===== src/rtl/alu_pkg.sv =====
// Shared types for the ALU issue stage: alu_op codes, RV32I opcodes and the
// decoded issue packet handed from the decoder to the skid buffer.
package alu_pkg;

  typedef enum logic [3:0] {
    ALU_ADD  = 4'b0000,
    ALU_SUB  = 4'b0001,
    ALU_SLT  = 4'b0010,
    ALU_SLTU = 4'b0011,
    ALU_XOR  = 4'b0100,
    ALU_OR   = 4'b0101,
    ALU_AND  = 4'b0110,
    ALU_SLL  = 4'b0111,
    ALU_SRL  = 4'b1000,
    ALU_SRA  = 4'b1001
  } alu_op_e;

  localparam logic [6:0] OPC_OP     = 7'b0110011;
  localparam logic [6:0] OPC_OP_IMM = 7'b0010011;
  localparam logic [6:0] OPC_LUI    = 7'b0110111;
  localparam logic [6:0] OPC_AUIPC  = 7'b0010111;

  typedef struct packed {
    logic [31:0] operand_a;
    logic [31:0] operand_b;
    alu_op_e     alu_op;
    logic [4:0]  rd_addr;
    logic        rd_wren;
    logic        illegal;
  } issue_pkt_t;

  // alt selects SUB for funct3=000 and SRA for funct3=101
  function automatic alu_op_e funct3_to_op(input logic [2:0] funct3, input logic alt);
    alu_op_e op;
    op = ALU_ADD;
    case (funct3)
      3'b000: op = alt ? ALU_SUB : ALU_ADD;
      3'b001: op = ALU_SLL;
      3'b010: op = ALU_SLT;
      3'b011: op = ALU_SLTU;
      3'b100: op = ALU_XOR;
      3'b101: op = alt ? ALU_SRA : ALU_SRL;
      3'b110: op = ALU_OR;
      3'b111: op = ALU_AND;
      default: op = ALU_ADD;
    endcase
    return op;
  endfunction

endpackage


===== src/rtl/alu_decoder.sv =====
// Combinational RV32I ALU-class decoder. With ALU_ISSUE_FWD_EN defined, a
// write-back bypass overrides the register-file read data before selection.
module alu_decoder
  import alu_pkg::*;
(
  input  logic [31:0] instr_i,
  input  logic [31:0] pc_i,
  input  logic [31:0] rs1_data_i,
  input  logic [31:0] rs2_data_i,
`ifdef ALU_ISSUE_FWD_EN
  input  logic        wb_valid_i,
  input  logic [4:0]  wb_rd_i,
  input  logic [31:0] wb_data_i,
`endif
  output issue_pkt_t  pkt_o
);

  logic [31:0] rs1_val;
  logic [31:0] rs2_val;
  logic [31:0] imm_i;
  logic [31:0] imm_u;
  logic [2:0]  funct3;

`ifdef ALU_ISSUE_FWD_EN
  assign rs1_val = (wb_valid_i && (wb_rd_i != 5'd0) && (wb_rd_i == instr_i[19:15])) ? wb_data_i : rs1_data_i;
  assign rs2_val = (wb_valid_i && (wb_rd_i != 5'd0) && (wb_rd_i == instr_i[24:20])) ? wb_data_i : rs2_data_i;
`else
  assign rs1_val = rs1_data_i;
  assign rs2_val = rs2_data_i;
`endif

  assign imm_i  = {{20{instr_i[31]}}, instr_i[31:20]};
  assign imm_u  = {instr_i[31:12], 12'b0};
  assign funct3 = instr_i[14:12];

  always_comb begin
    pkt_o         = '0;
    pkt_o.alu_op  = ALU_ADD;
    pkt_o.rd_addr = instr_i[11:7];
    case (instr_i[6:0])
      OPC_OP: begin
        pkt_o.operand_a = rs1_val;
        pkt_o.operand_b = rs2_val;
        pkt_o.alu_op    = funct3_to_op(funct3, instr_i[30]);
      end
      OPC_OP_IMM: begin
        pkt_o.operand_a = rs1_val;
        // instr[30] is an immediate bit except on right shifts, so it only picks SRAI
        if (funct3 == 3'b001 || funct3 == 3'b101) begin
          pkt_o.operand_b = {27'b0, instr_i[24:20]};
          pkt_o.alu_op    = funct3_to_op(funct3, (funct3 == 3'b101) && instr_i[30]);
        end else begin
          pkt_o.operand_b = imm_i;
          pkt_o.alu_op    = funct3_to_op(funct3, 1'b0);
        end
      end
      OPC_LUI: begin
        pkt_o.operand_b = imm_u;
      end
      OPC_AUIPC: begin
        pkt_o.operand_a = pc_i;
        pkt_o.operand_b = imm_u;
      end
      default: begin
        pkt_o.illegal = 1'b1;
      end
    endcase
    pkt_o.rd_wren = !pkt_o.illegal && (instr_i[11:7] != 5'd0);
  end

endmodule


===== src/rtl/alu_issue_stage.sv =====
// ALU issue stage: decoder feeding a two-entry skid buffer with registered
// in_ready. Optional write-back forwarding ports under ALU_ISSUE_FWD_EN.
module alu_issue_stage
  import alu_pkg::*;
#(
  parameter int XLEN = 32
) (
  input  logic            clk,
  input  logic            rst,
  input  logic            in_valid,
  output logic            in_ready,
  input  logic [31:0]     instr,
  input  logic [XLEN-1:0] pc,
  input  logic [XLEN-1:0] rs1_data,
  input  logic [XLEN-1:0] rs2_data,
  input  logic            flush,
  output logic            out_valid,
  input  logic            out_ready,
  output logic [XLEN-1:0] operand_a,
  output logic [XLEN-1:0] operand_b,
  output logic [3:0]      alu_op,
  output logic [4:0]      rd_addr,
  output logic            rd_wren,
  output logic            illegal
`ifdef ALU_ISSUE_FWD_EN
  ,
  input  logic            wb_valid,
  input  logic [4:0]      wb_rd,
  input  logic [XLEN-1:0] wb_data
`endif
);

  typedef enum logic [1:0] {ST_EMPTY, ST_ONE, ST_TWO} skid_state_e;

  skid_state_e state_q, state_d;
  issue_pkt_t  main_q, main_d;
  issue_pkt_t  skid_q, skid_d;
  logic        in_ready_q, in_ready_d;
  issue_pkt_t  dec_pkt;
  logic        accept;
  logic        drain;

  alu_decoder u_decoder (
    .instr_i    (instr),
    .pc_i       (pc),
    .rs1_data_i (rs1_data),
    .rs2_data_i (rs2_data),
`ifdef ALU_ISSUE_FWD_EN
    .wb_valid_i (wb_valid),
    .wb_rd_i    (wb_rd),
    .wb_data_i  (wb_data),
`endif
    .pkt_o      (dec_pkt)
  );

  assign out_valid = (state_q != ST_EMPTY);
  assign in_ready  = in_ready_q;
  assign accept    = in_valid && in_ready_q;
  assign drain     = out_valid && out_ready;

  always_comb begin
    state_d = state_q;
    main_d  = main_q;
    skid_d  = skid_q;
    // A beat accepted during flush is simply never written anywhere
    if (flush) begin
      state_d = ST_EMPTY;
    end else begin
      case (state_q)
        ST_EMPTY: begin
          if (accept) begin
            main_d  = dec_pkt;
            state_d = ST_ONE;
          end
        end
        ST_ONE: begin
          if (accept && drain) begin
            main_d = dec_pkt;
          end else if (accept) begin
            skid_d  = dec_pkt;
            state_d = ST_TWO;
          end else if (drain) begin
            state_d = ST_EMPTY;
          end
        end
        ST_TWO: begin
          if (drain) begin
            main_d  = skid_q;
            state_d = ST_ONE;
          end
        end
        default: state_d = ST_EMPTY;
      endcase
    end
    in_ready_d = (state_d != ST_TWO);
  end

  always_ff @(posedge clk or posedge rst) begin
    if (rst) begin
      state_q    <= ST_EMPTY;
      main_q     <= '0;
      skid_q     <= '0;
      in_ready_q <= 1'b1;
    end else begin
      state_q    <= state_d;
      main_q     <= main_d;
      skid_q     <= skid_d;
      in_ready_q <= in_ready_d;
    end
  end

  assign operand_a = main_q.operand_a;
  assign operand_b = main_q.operand_b;
  assign alu_op    = main_q.alu_op;
  assign rd_addr   = main_q.rd_addr;
  assign rd_wren   = main_q.rd_wren;
  assign illegal   = main_q.illegal;

endmodule


===== config.mk =====
export PLATFORM = asap7
export DESIGN_NAME = alu_issue_stage
export DESIGN_NICKNAME = d
export VERILOG_FILES = /design/src/rtl/alu_pkg.sv /design/src/rtl/alu_decoder.sv /design/src/rtl/alu_issue_stage.sv
export SDC_FILE = /design/constraint.sdc
export NUM_CORES = 1
export LEC_CHECK = 0
export CORE_MARGIN = 2.5
export CORE_UTILIZATION = 35
export CORNER = TC
export DETAILED_ROUTE_END_ITERATION = 16
export DONT_BUFFER_PORTS = 1
export HOLD_SLACK_MARGIN = 2.0
export PLACE_DENSITY_LB_ADDON = 0.25
export SYNTH_ARGS = -nofsm -noshare
export SYNTH_HDL_FRONTEND = slang
export SYNTH_SLANG_ARGS = --single-unit

===== constraint.sdc =====
# times in ps, capacitances in fF
create_clock -name clk -period 960 [get_ports clk]
set_input_delay 240 -clock clk [delete_from_list [all_inputs] [get_ports clk]]
set_output_delay 240 -clock clk [all_outputs]
set_load 2 [all_outputs]

==> results of run 1 <==
==> final cells by class <==
cell class | instances | area, um^2
Fill cell | 1633 | 203
Sequential cell | 153 | 58.0
Multi-Input combinational cell | 422 | 48.9
Tie cell | 153 | 6.69
Inverter | 147 | 6.52
Clock buffer | 25 | 4.84
Tap cell | 134 | 3.91
Timing Repair Buffer | 9 | 0.846
Clock inverter | 7 | 0.598
==> layer usage <==
layer	part of all wire	track usage	routed length, um	up-vias
M1	-	-	-	2939
M3	0.41	0.120	1370	682
M4	0.16	0.0547	544	145
M5	0.071	0.0318	237	4
M2	0.35	0.147	1170	4825
M7	0	0	0	-
M6	0	0	0	0
==> worst paths after layout <==
path                                 to  slack [ps]  cells after the start        from
hold reg to reg              skid_q[12]          56                      1  skid_q[12]
min in group asynchronous  operand_a[2]         158                      1         rst
setup / recovery             skid_q[35]         456                      5       flush
setup reg to reg             skid_q[35]         500                      5  state_q[0]
hold / removal               skid_q[12]          56                      1  skid_q[12]
max in group asynchronous    skid_q[20]         609                      2         rst
==> flip-flops by register name, summed over array words and instances (netlist names) <==
signal     cells
alu_op         4
illegal        1
in_ready       1
operand_a     32
operand_b     32
rd_addr        5
rd_wren        1
skid_q        75
state_q        2
==> placed cells by master (no fill, tap or decap), types with 2 or more instances in the layout <==
master	count
INVx5	2
OR4x1	2
OR3x1	12
BUFx3	8
NOR2x1	9
OA21x2	105
TIEHIx1	153
BUFx10	22
AND2x2	20
AO32x1	33
NAND2x1	38
AND3x1	14
AND4x1	2
AOI21x1	9
AO222x2	19
OA211x2	18
DFFASRHQNx1	153
AO22x1	4
INVx1	143
AO31x2	2
AND2x4	2
AO21x1	25
INVx2	3
INVx4	3
AO221x1	92
INVx3	3
OAI22x1	5
==> synthesized netlist by cell type, drive strengths merged, types with 2 or more instances <==
| master | instances |
|---|---|
| OA21 | 105 |
| AO21 | 25 |
| AND2 | 22 |
| AO31 | 2 |
| OR4 | 2 |
| AND3 | 15 |
| OAI22 | 5 |
| BUF | 69 |
| AOI21 | 9 |
| AO32 | 33 |
| NOR2 | 9 |
| OA211 | 18 |
| INV | 147 |
| OR3 | 12 |
| AO222 | 19 |
| NAND2 | 39 |
| AND4 | 2 |
| AO22 | 4 |
| AO221 | 92 |
| DFFASRHQN | 153 |
==> where the power goes <==
part	internal, mW	switching (mW)	total (mW)
clock network	0.107	0.0765	0.183
registers	0.192	0.0173	0.210
logic	0.0486	0.0557	0.104
==> cells by family after synthesis <==
| logic type | synth area share |
|---|---|
| flip-flops | 0.486 |
| AO/OA/AOI/OAI | 0.327 |
| AND/OR/NAND/NOR | 0.0793 |
| adder cells (fa/ha/maj) | 0.00110 |
| buffers and inverters | 0.105 |
| XOR/XNOR | 0.00134 |
| other | 0.000366 |
==> per-stage QoR <==
step                      std cells  setup slack, ps  cell area (um^2)  hold WS [ps]  utilization
final                          1050              456               130          56.1        0.391
after floorplan                 944              138               126          54.1            -
after global placement         1018              384               125          55.3        0.375
after CTS                      1050              467               130          56.0        0.391
after detailed placement       1018              378               125          56.5        0.375
after global routing           1050              447               130          57.5        0.391
==> summary.md, run 1 <==
| Metric | Value |
|---|---|
| Leakage power | `83.1 nW` |
| WS Path Type | `in2reg` |
| Slew HR | `0.191` |
| Die Ht | `23.5 um` |
| Routed vias/inst | `8.19` |
| CP bufs+invs | `1` |
| Clk Latency, worst-skew pair | `87 ps` |
| Power per standard cell area | `3810 nW/um^2` |
| Status | `completed` |
| Count of cell types in the netlist | `37` |
| GRT Util Overall | `0.0710` |
| Total power draw | `497 uW` |
| Initial DRC Count | `425` |
| Clock Tree Buf Depth | `2` |
| Placer Congestion | `0.557` |
| Final setup violation count | `0` |
| Layout cell share with drive strength beyond 1 | `0.236` |
| P&R area growth vs syn | `9.07%` |
| ANT nets after route | `0` |
| Final setup TNS | `0 ps` |
| RSZ-0062 raised after global routing | `false` |
| Root Buffer | `BUFx4` |
| Count of final max-slew check failures | `0` |
| Cells after synthesis | `792` |
| Area share of the largest cell type after synthesis | `0.486` |
| CTS buffer count | `17` |
| Number of global-route vias before repair | `7,448` |
| Largest net degree at the start of global routing | `81` |
| Asr flop ratio synth | `1.00` |
| CP max-delay cell | `BUFx3` |
| WL final | `3.32 mm` |
| Ant. Diodes | `0` |
| Worst-Margin Slew | `259 ps` |
| Req. time, crit path | `1022 ps` |
| Synthesized flop and latch total | `153` |
| CP Capture Type | `flip-flop` |
| Synthesized area | `119 um^2` |
| Via count | `8,595` |
| Final Skew | `6.41 ps` |
| Worst IR Drop VDD | `0.00126 V` |
| Post-DP HPWL | `2.31 mm` |
| Top cells by area, synth | `DFFASRHQNx1, AO221x1, OA21x2` |
| Clock Pin Slew Worst Setup and Hold Paths | `16 ps` |
| Worst-path fanout max | `67` |
| Post-CTS setup buffer count | `0` |
| Fin. Hold Viols | `0` |
| DRC | `0` |
| Routed wire per std cell | `3.17 um` |
| Fin crit period | `504 ps` |
| Hold_buf cts | `0` |
| Router iterations before antenna repair | `6` |
| Worst hold path class | `reg2reg` |
| Register area share after synthesis | `0.486` |
| Die Area | `551 um^2` |
| CP Cell Sequence | `OR3x1 -> OR4x1 -> BUFx3 -> NAND2x1 -> OA21x2` |
| Worst setup SP type | `primary input` |
| Htree depth | `4` |
| Worst path max stage delay | `100 ps` |
| NumNets Final | `1,036` |
| Width of the die | `23.5 um` |
| Core area | `333 um^2` |
| CTS resizes | `0` |
| Top FF cell, synth | `DFFASRHQNx1` |
| I/O pin count | `210` |
| CP arrival | `565 ps` |
| Crit share post-route | `0.525` |
| FMAX | `1990 MHz` |
| Num rows | `67` |
| # clock sinks | `153` |
| Ys Warns | `1` |
| Syn avg cell area | `0.151 um^2` |
| Initial core utilization | `0.359` |
| CTS tree | `built` |
| Area leader, netlist | `DFFASRHQNx1` |
| Aggregate global routing overflow | `0` |
| Top delay family on crit path | `simple AND/OR/NAND/NOR gates` |
| Max-cap violations | `0` |
| Number of port buffers | `0` |
| Global-route wire length before repair | `4.83 mm` |
Note: power is estimated with default switching activity, not from simulation.
==> inputs of run 2 (changes only) <==
--- a/config.mk
+++ b/config.mk
@@ -5,6 +5,7 @@
 export SDC_FILE = /design/constraint.sdc
 export NUM_CORES = 1
 export LEC_CHECK = 0
+export ABC_AREA = 1
 export CORE_MARGIN = 2.5
 export CORE_UTILIZATION = 35
 export CORNER = TC
==> constraint.sdc (replaced) <==
# times in ps, capacitances in fF
create_clock -name clk -period 480 [get_ports clk]
set_input_delay 120 -clock clk [delete_from_list [all_inputs] [get_ports clk]]
set_output_delay 120 -clock clk [all_outputs]
set_load 2 [all_outputs]
==> summary.md, run 2 <==
| Metric | Value |
|---|---|
| Wire length on M4 | `386 um` |
| Layout Cells excl Fill | `1,287` |
| Final setup violation count | `0` |
| Clock Pin Slew Worst Setup and Hold Paths | `16 ps` |
| Sequential share of power | `0.403` |
| CTS resizes | `0` |
| GRT Util Overall | `0.0695` |
| Register area share after synthesis | `0.404` |
| Largest net degree at the start of global routing | `140` |
| Aggregate global routing overflow | `0` |
| Htree depth | `4` |
| # clock sinks | `153` |
| RSZ-0062 raised after global routing | `false` |
| Asr flop ratio synth | `1.00` |
| Wire length on M2 | `1.36 mm` |
| ANT nets after route | `0` |
| NetSw | `298 uW` |
| Status | `completed` |
| Req. time, crit path | `559 ps` |
| Cells after synthesis | `1,011` |
| Worst-path fanout max | `64` |
| Final Skew | `5.73 ps` |
| Root Buffer | `BUFx4` |
| Fin. Hold Viols | `0` |
| Ys Warns | `1` |
| Number of fill cells in the layout | `1,986` |
| Worst-Margin Slew | `307 ps` |
| FMAX | `2700 MHz` |
| Sw frac | `0.303` |
| Worst path max stage delay | `72 ps` |
| Final setup TNS | `0 ps` |
| CP Capture Type | `flip-flop` |
| Number of global-route vias before repair | `8,394` |
| Leakage power | `107 nW` |
| Num rows | `74` |
| Die Ht | `25.3 um` |
| Post-DP HPWL | `2.70 mm` |
| Global-route wire length before repair | `5.43 mm` |
| CTS tree | `built` |
| M3 routed WL | `1.54 mm` |
| Area leader, netlist | `DFFASRHQNx1` |
| I/O pin count | `210` |
| Power per standard cell area | `6350 nW/um^2` |
| Placed Instances | `1,255` |
| Initial core utilization | `0.356` |
| Syn avg cell area | `0.142 um^2` |
| P&R area growth vs syn | `7.84%` |
| Clock power frac | `0.395` |
| Synthesized flop and latch total | `153` |
| Router iterations before antenna repair | `4` |
| Max reg flops | `75` |
| CP arrival | `449 ps` |
| Fin crit period | `371 ps` |
| Hold_buf cts | `0` |
| Die Area | `638 um^2` |
| Slew HR | `0.0404` |
| CTS buffer count | `17` |
| Via count | `9,394` |
| Worst IR Drop VDD | `0.00271 V` |
| Layout cell share with drive strength beyond 1 | `0.104` |
| Routed vias/inst | `7.30` |
| Count of cell types in the netlist | `29` |
| Clock Tree Buf Depth | `2` |
| Hold slack | `37.0 ps` |
| Routed wire per std cell | `2.90 um` |
| Count of final max-slew check failures | `0` |
| DRC | `0` |
| Crit share post-route | `0.772` |
| Comb pwr share | `0.202` |
| WS Path Type | `reg2reg` |
| Most flops, register | `skid_q` |
| Worst hold path class | `in2reg` |
| Worst setup SP type | `flip-flop` |
| Top cells by area, synth | `DFFASRHQNx1, OAI21x1, AO21x1` |
| Ant. Diodes | `0` |
| WL final | `3.73 mm` |
| Placer Congestion | `0.533` |
| Core area | `404 um^2` |
| Max-cap violations | `0` |
| Commonest cells in the netlist | `DFFASRHQNx1, AO21x1, OAI21x1` |
| Initial DRC Count | `195` |
| Area share of the largest cell type after synthesis | `0.404` |
| Post-CTS setup buffer count | `0` |
| Number of port buffers | `0` |
| Clk Latency, worst-skew pair | `88 ps` |
| Most frequent cells in the layout | `DFFASRHQNx1, TIEHIx1, AO21x1` |
| CP Cell Sequence | `INVx2 -> AND4x2 -> AND2x4 -> BUFx24 -> NOR2x1 -> AO21x2` |
| Synthesized area | `144 um^2` |
| Width of the die | `25.3 um` |
| NumNets Final | `1,259` |
| Top FF cell, synth | `DFFASRHQNx1` |
| CP max-delay cell | `DFFASRHQNx1` |
| Most common cell in the netlist | `DFFASRHQNx1` |
| Power Internal | `686 uW` |
[run 2: cell count changes after synthesis, sizes merged, moves of 21 or more]
| cell | previous run | this run |
|---|---|---|
| AO21 | 25 | 173 |
| AO221 | 92 | 0 |
| AO32 | 33 | 0 |
| AOI211 | 1 | 43 |
| NAND2 | 39 | 102 |
| NAND3 | 0 | 21 |
| NOR2 | 9 | 58 |
| NOR3 | 1 | 54 |
| OA21 | 105 | 1 |
| OAI21 | 0 | 126 |
[run 2: kinds of logic (layout without fill, tap and decap cells)]
group / count (synthesis) / in the layout / share of synthesized area
AO/OA/AOI/OAI: 357 / 357 / 0.275
buffers and inverters: 208 / 184 / 0.100
flip-flops: 153 / 153 / 0.404
other: 1 / 153 / 0.000305
AND/OR/NAND/NOR: 292 / 292 / 0.220
[run 2: cell type report]
class,count,area [um^2],area share
Clock buffer,30,5.72,0.0369
Clock inverter,2,0.146,0.000942
Inverter,131,5.90,0.0381
Multi-Input combinational cell,649,71.1,0.460
Sequential cell,153,58.0,0.375
Tap cell,148,4.32,0.0279
Tie cell,153,6.69,0.0432
Timing Repair Buffer,21,2.89,0.0186
[run 2: critical path, delay by kind of cell, from the launching register on]
kind,cells,cell delay [ps]
AOI/OAI and AO/OA,1,30
buffers and inverters,2,65
DFF,1,72
and+or+nand+nor,3,144
[run 2: power groups by stage]
stage	clock network, mW	logic (mW)	registers [mW]
after floorplan	0	0.188	0.399
final	0.389	0.199	0.396
after global placement	0	0.199	0.402
after CTS	0.397	0.201	0.396
after detailed placement	0	0.201	0.402
after global routing	0.409	0.212	0.400
[run 2: worst paths after layout]
kind / start / end / slack [ps] / cells past startpoint
max in group asynchronous: rst / skid_q[63] / 299 / 2
max: state_q[0] / skid_q[54] / 109 / 6
max reg2reg: state_q[0] / skid_q[54] / 109 / 6
min in group asynchronous: rst / operand_b[17] / 40 / 1
min reg2reg: skid_q[24] / skid_q[24] / 56 / 1
min: instr[21] / skid_q[12] / 37 / 2
[run 2: metal layers]
layer  track usage  up-vias
M1               -     3429
M4          0.0346      209
M7               0        -
M2           0.145     5257
M5          0.0526        2
M3           0.115      497
M6               0        0
[run 2: per-stage QoR]
step                      setup WS, ps  cell area, um^2  utilization  total power, mW
final                              109              155        0.384            0.984
after global routing               108              155        0.384             1.02
after CTS                          138              155        0.384            0.995
after detailed placement          99.3              149        0.369            0.603
after global placement             102              149        0.369            0.601
after floorplan                   68.0              150            -            0.586
==> inputs of run 3 (changes only) <==
--- a/config.mk
+++ b/config.mk
@@ -5,7 +5,7 @@
 export SDC_FILE = /design/constraint.sdc
 export NUM_CORES = 1
 export LEC_CHECK = 0
-export ABC_AREA = 1
+export ABC_AREA = 0
 export CORE_MARGIN = 2.5
 export CORE_UTILIZATION = 35
 export CORNER = TC
==> constraint.sdc (replaced) <==
# times in ps, capacitances in fF
create_clock -name clk -period 360 [get_ports clk]
set_input_delay 90 -clock clk [delete_from_list [all_inputs] [get_ports clk]]
set_output_delay 90 -clock clk [all_outputs]
set_load 2 [all_outputs]
==> summary.md, run 3 (synthesis gave the netlist of run 1 again) <==
| Metric | Value |
|---|---|
| Total power draw | `1.33 mW` |
| Top delay family on crit path | `compound AO/OA/AOI/OAI gates` |
| Hold path start | `instr[7]` |
| P&R area growth vs syn | `11.3%` |
| Placer Congestion | `0.558` |
| Worst hold path class | `in2reg` |
| CP arrival | `401 ps` |
| Largest net degree at the start of global routing | `55` |
| Initial DRC Count | `473` |
| Routed wire per std cell | `3.18 um` |
| Clk Latency, worst-skew pair | `86 ps` |
| Worst Hold End | `skid_q[2]` |
| Leakage power | `88.6 nW` |
| Fin crit period | `324 ps` |
| Via count | `8,746` |
| Htree depth | `4` |
| NumNets Final | `1,059` |
| Die Area | `551 um^2` |
| Slew HR | `0.577` |
| Die Ht | `23.5 um` |
| Global-route wire length before repair | `4.87 mm` |
| FF+latch area | `58.0 um^2` |
| Worst-Margin Slew | `135 ps` |
| Final Util | `0.399` |
| RSZ-0062 raised after global routing | `false` |
| Power per standard cell area | `9990 nW/um^2` |
| CP max-delay cell | `DFFASRHQNx1` |
| Worst-path fanout max | `25` |
| M3 routed WL | `1.43 mm` |
| Number of fill cells in the layout | `1,572` |
| Flop2flop setup slack | `36 ps` |
| Most flops, register | `skid_q` |
| Ant. Diodes | `0` |
| CTS buffer count | `17` |
| DRC | `0` |
| Wire length on M4 | `604 um` |
| Initial core utilization | `0.359` |
| FMAX | `3090 MHz` |
| Max-cap violations | `0` |
| Critical path depth in cells | `6` |
| Max reg flops | `75` |
| CTS resizes | `0` |
| GRT Util Overall | `0.0721` |
| Area after DPL | `127 um^2` |
| Layout cell share with drive strength beyond 1 | `0.254` |
| Multi-input gate area | `48.9 um^2` |
| Root Buffer | `BUFx4` |
| Post-DP HPWL | `2.45 mm` |
| I/O pin count | `210` |
| Final setup violation count | `0` |
| CP Cell Sequence | `INVx2 -> OR4x1 -> AO31x2 -> BUFx6f -> AO221x1 -> OA21x2` |
| Final Skew | `5.49 ps` |
| Hold path depth | `1` |
| Crit share post-route | `0.900` |
| Number of cells on the worst reg-to-reg path | `6` |
| CP Capture Type | `flip-flop` |
| FF-to-FF Start | `state_q[1]` |
| # clock sinks | `153` |
| Worst setup SP type | `flip-flop` |
| Worst path max stage delay | `87 ps` |
| WS Path Type | `reg2reg` |
| Width of the die | `23.5 um` |
| Aggregate global routing overflow | `0` |
| Final setup TNS | `0 ps` |
| Req. time, crit path | `437 ps` |
| Final Instance Area | `133 um^2` |
| Most frequent cells in the layout | `DFFASRHQNx1, TIEHIx1, INVx1` |
| FF-to-FF End | `rd_wren` |
| Num rows | `67` |
| CTS tree | `built` |
| ANT nets after route | `0` |
| Clock Pin Slew Worst Setup and Hold Paths | `16 ps` |
| Count of final max-slew check failures | `0` |
| WL final | `3.41 mm` |
| Core area | `333 um^2` |
| Clock Tree Buf Depth | `2` |
| Router iterations before antenna repair | `4` |
| Routed vias/inst | `8.16` |
| Status | `completed` |
| Number of port buffers | `0` |
| Worst IR Drop VDD | `0.00385 V` |
| Fin. Hold Viols | `0` |
| Wire length on M2 | `1.19 mm` |
| Number of global-route vias before repair | `7,456` |
| CP bufs+invs | `2` |
run 3: worst register-to-register path, stage by stage, from the launching register on:
cell,delay [ps]
DFFASRHQNx1,87
INVx2,34
OR4x1,44
AO31x2,41
BUFx6f,40
AO221x1,52
OA21x2,18
run 3: per-stage QoR:
step                instances  setup slack (ps)  hold slack, ps
finish                   1072              36.0            11.2
CTS                      1071              40.7            2.21
global route             1072              28.1            3.28
global placement         1040              42.6            55.6
detailed placement       1040              42.4            56.3
floorplan                 944              73.3            54.1
run 3: worst max-delay path by stage:
stage                          start            end
after floorplan             instr[4]     skid_q[43]
after global placement      instr[4]   operand_a[3]
after global routing      state_q[1]  operand_b[10]
after CTS                 state_q[1]      out_valid
final                     state_q[1]        rd_wren
after detailed placement    instr[4]   operand_a[5]
run 3: area by class of cell:
type	instances	area share
multi-input combinational	422	0.368
timing repair buffer	32	0.0267
tap	134	0.0294
sequential	153	0.436
clock buffer	24	0.0359
inverter	147	0.0490
tie	153	0.0504
clock inverter	7	0.00461
run 3: where the power goes:
| group | leakage (nW) | total [mW] | switching, mW | internal (mW) |
|---|---|---|---|---|
| logic | 55.8 | 0.286 | 0.152 | 0.134 |
| registers | 25.0 | 0.557 | 0.0445 | 0.513 |
| clock network | 7.83 | 0.485 | 0.203 | 0.282 |
| total | 88.6 | 1.33 | 0.400 | 0.929 |
run 3: per-layer routing:
metal  share of wire  vias up  GRT usage
M7                 0        -          0
M6                 0        0          0
M5             0.054        2     0.0265
M4              0.18      136     0.0588
M3              0.42      742      0.124
M2              0.35     4882      0.149
M1                 -     2984          -
run 3: repair_timing:
item / in CTS / in global routing
hold buffers: 0 / 1
hold endpoints to repair: 0 / 5
setup buffers: 0 / 0
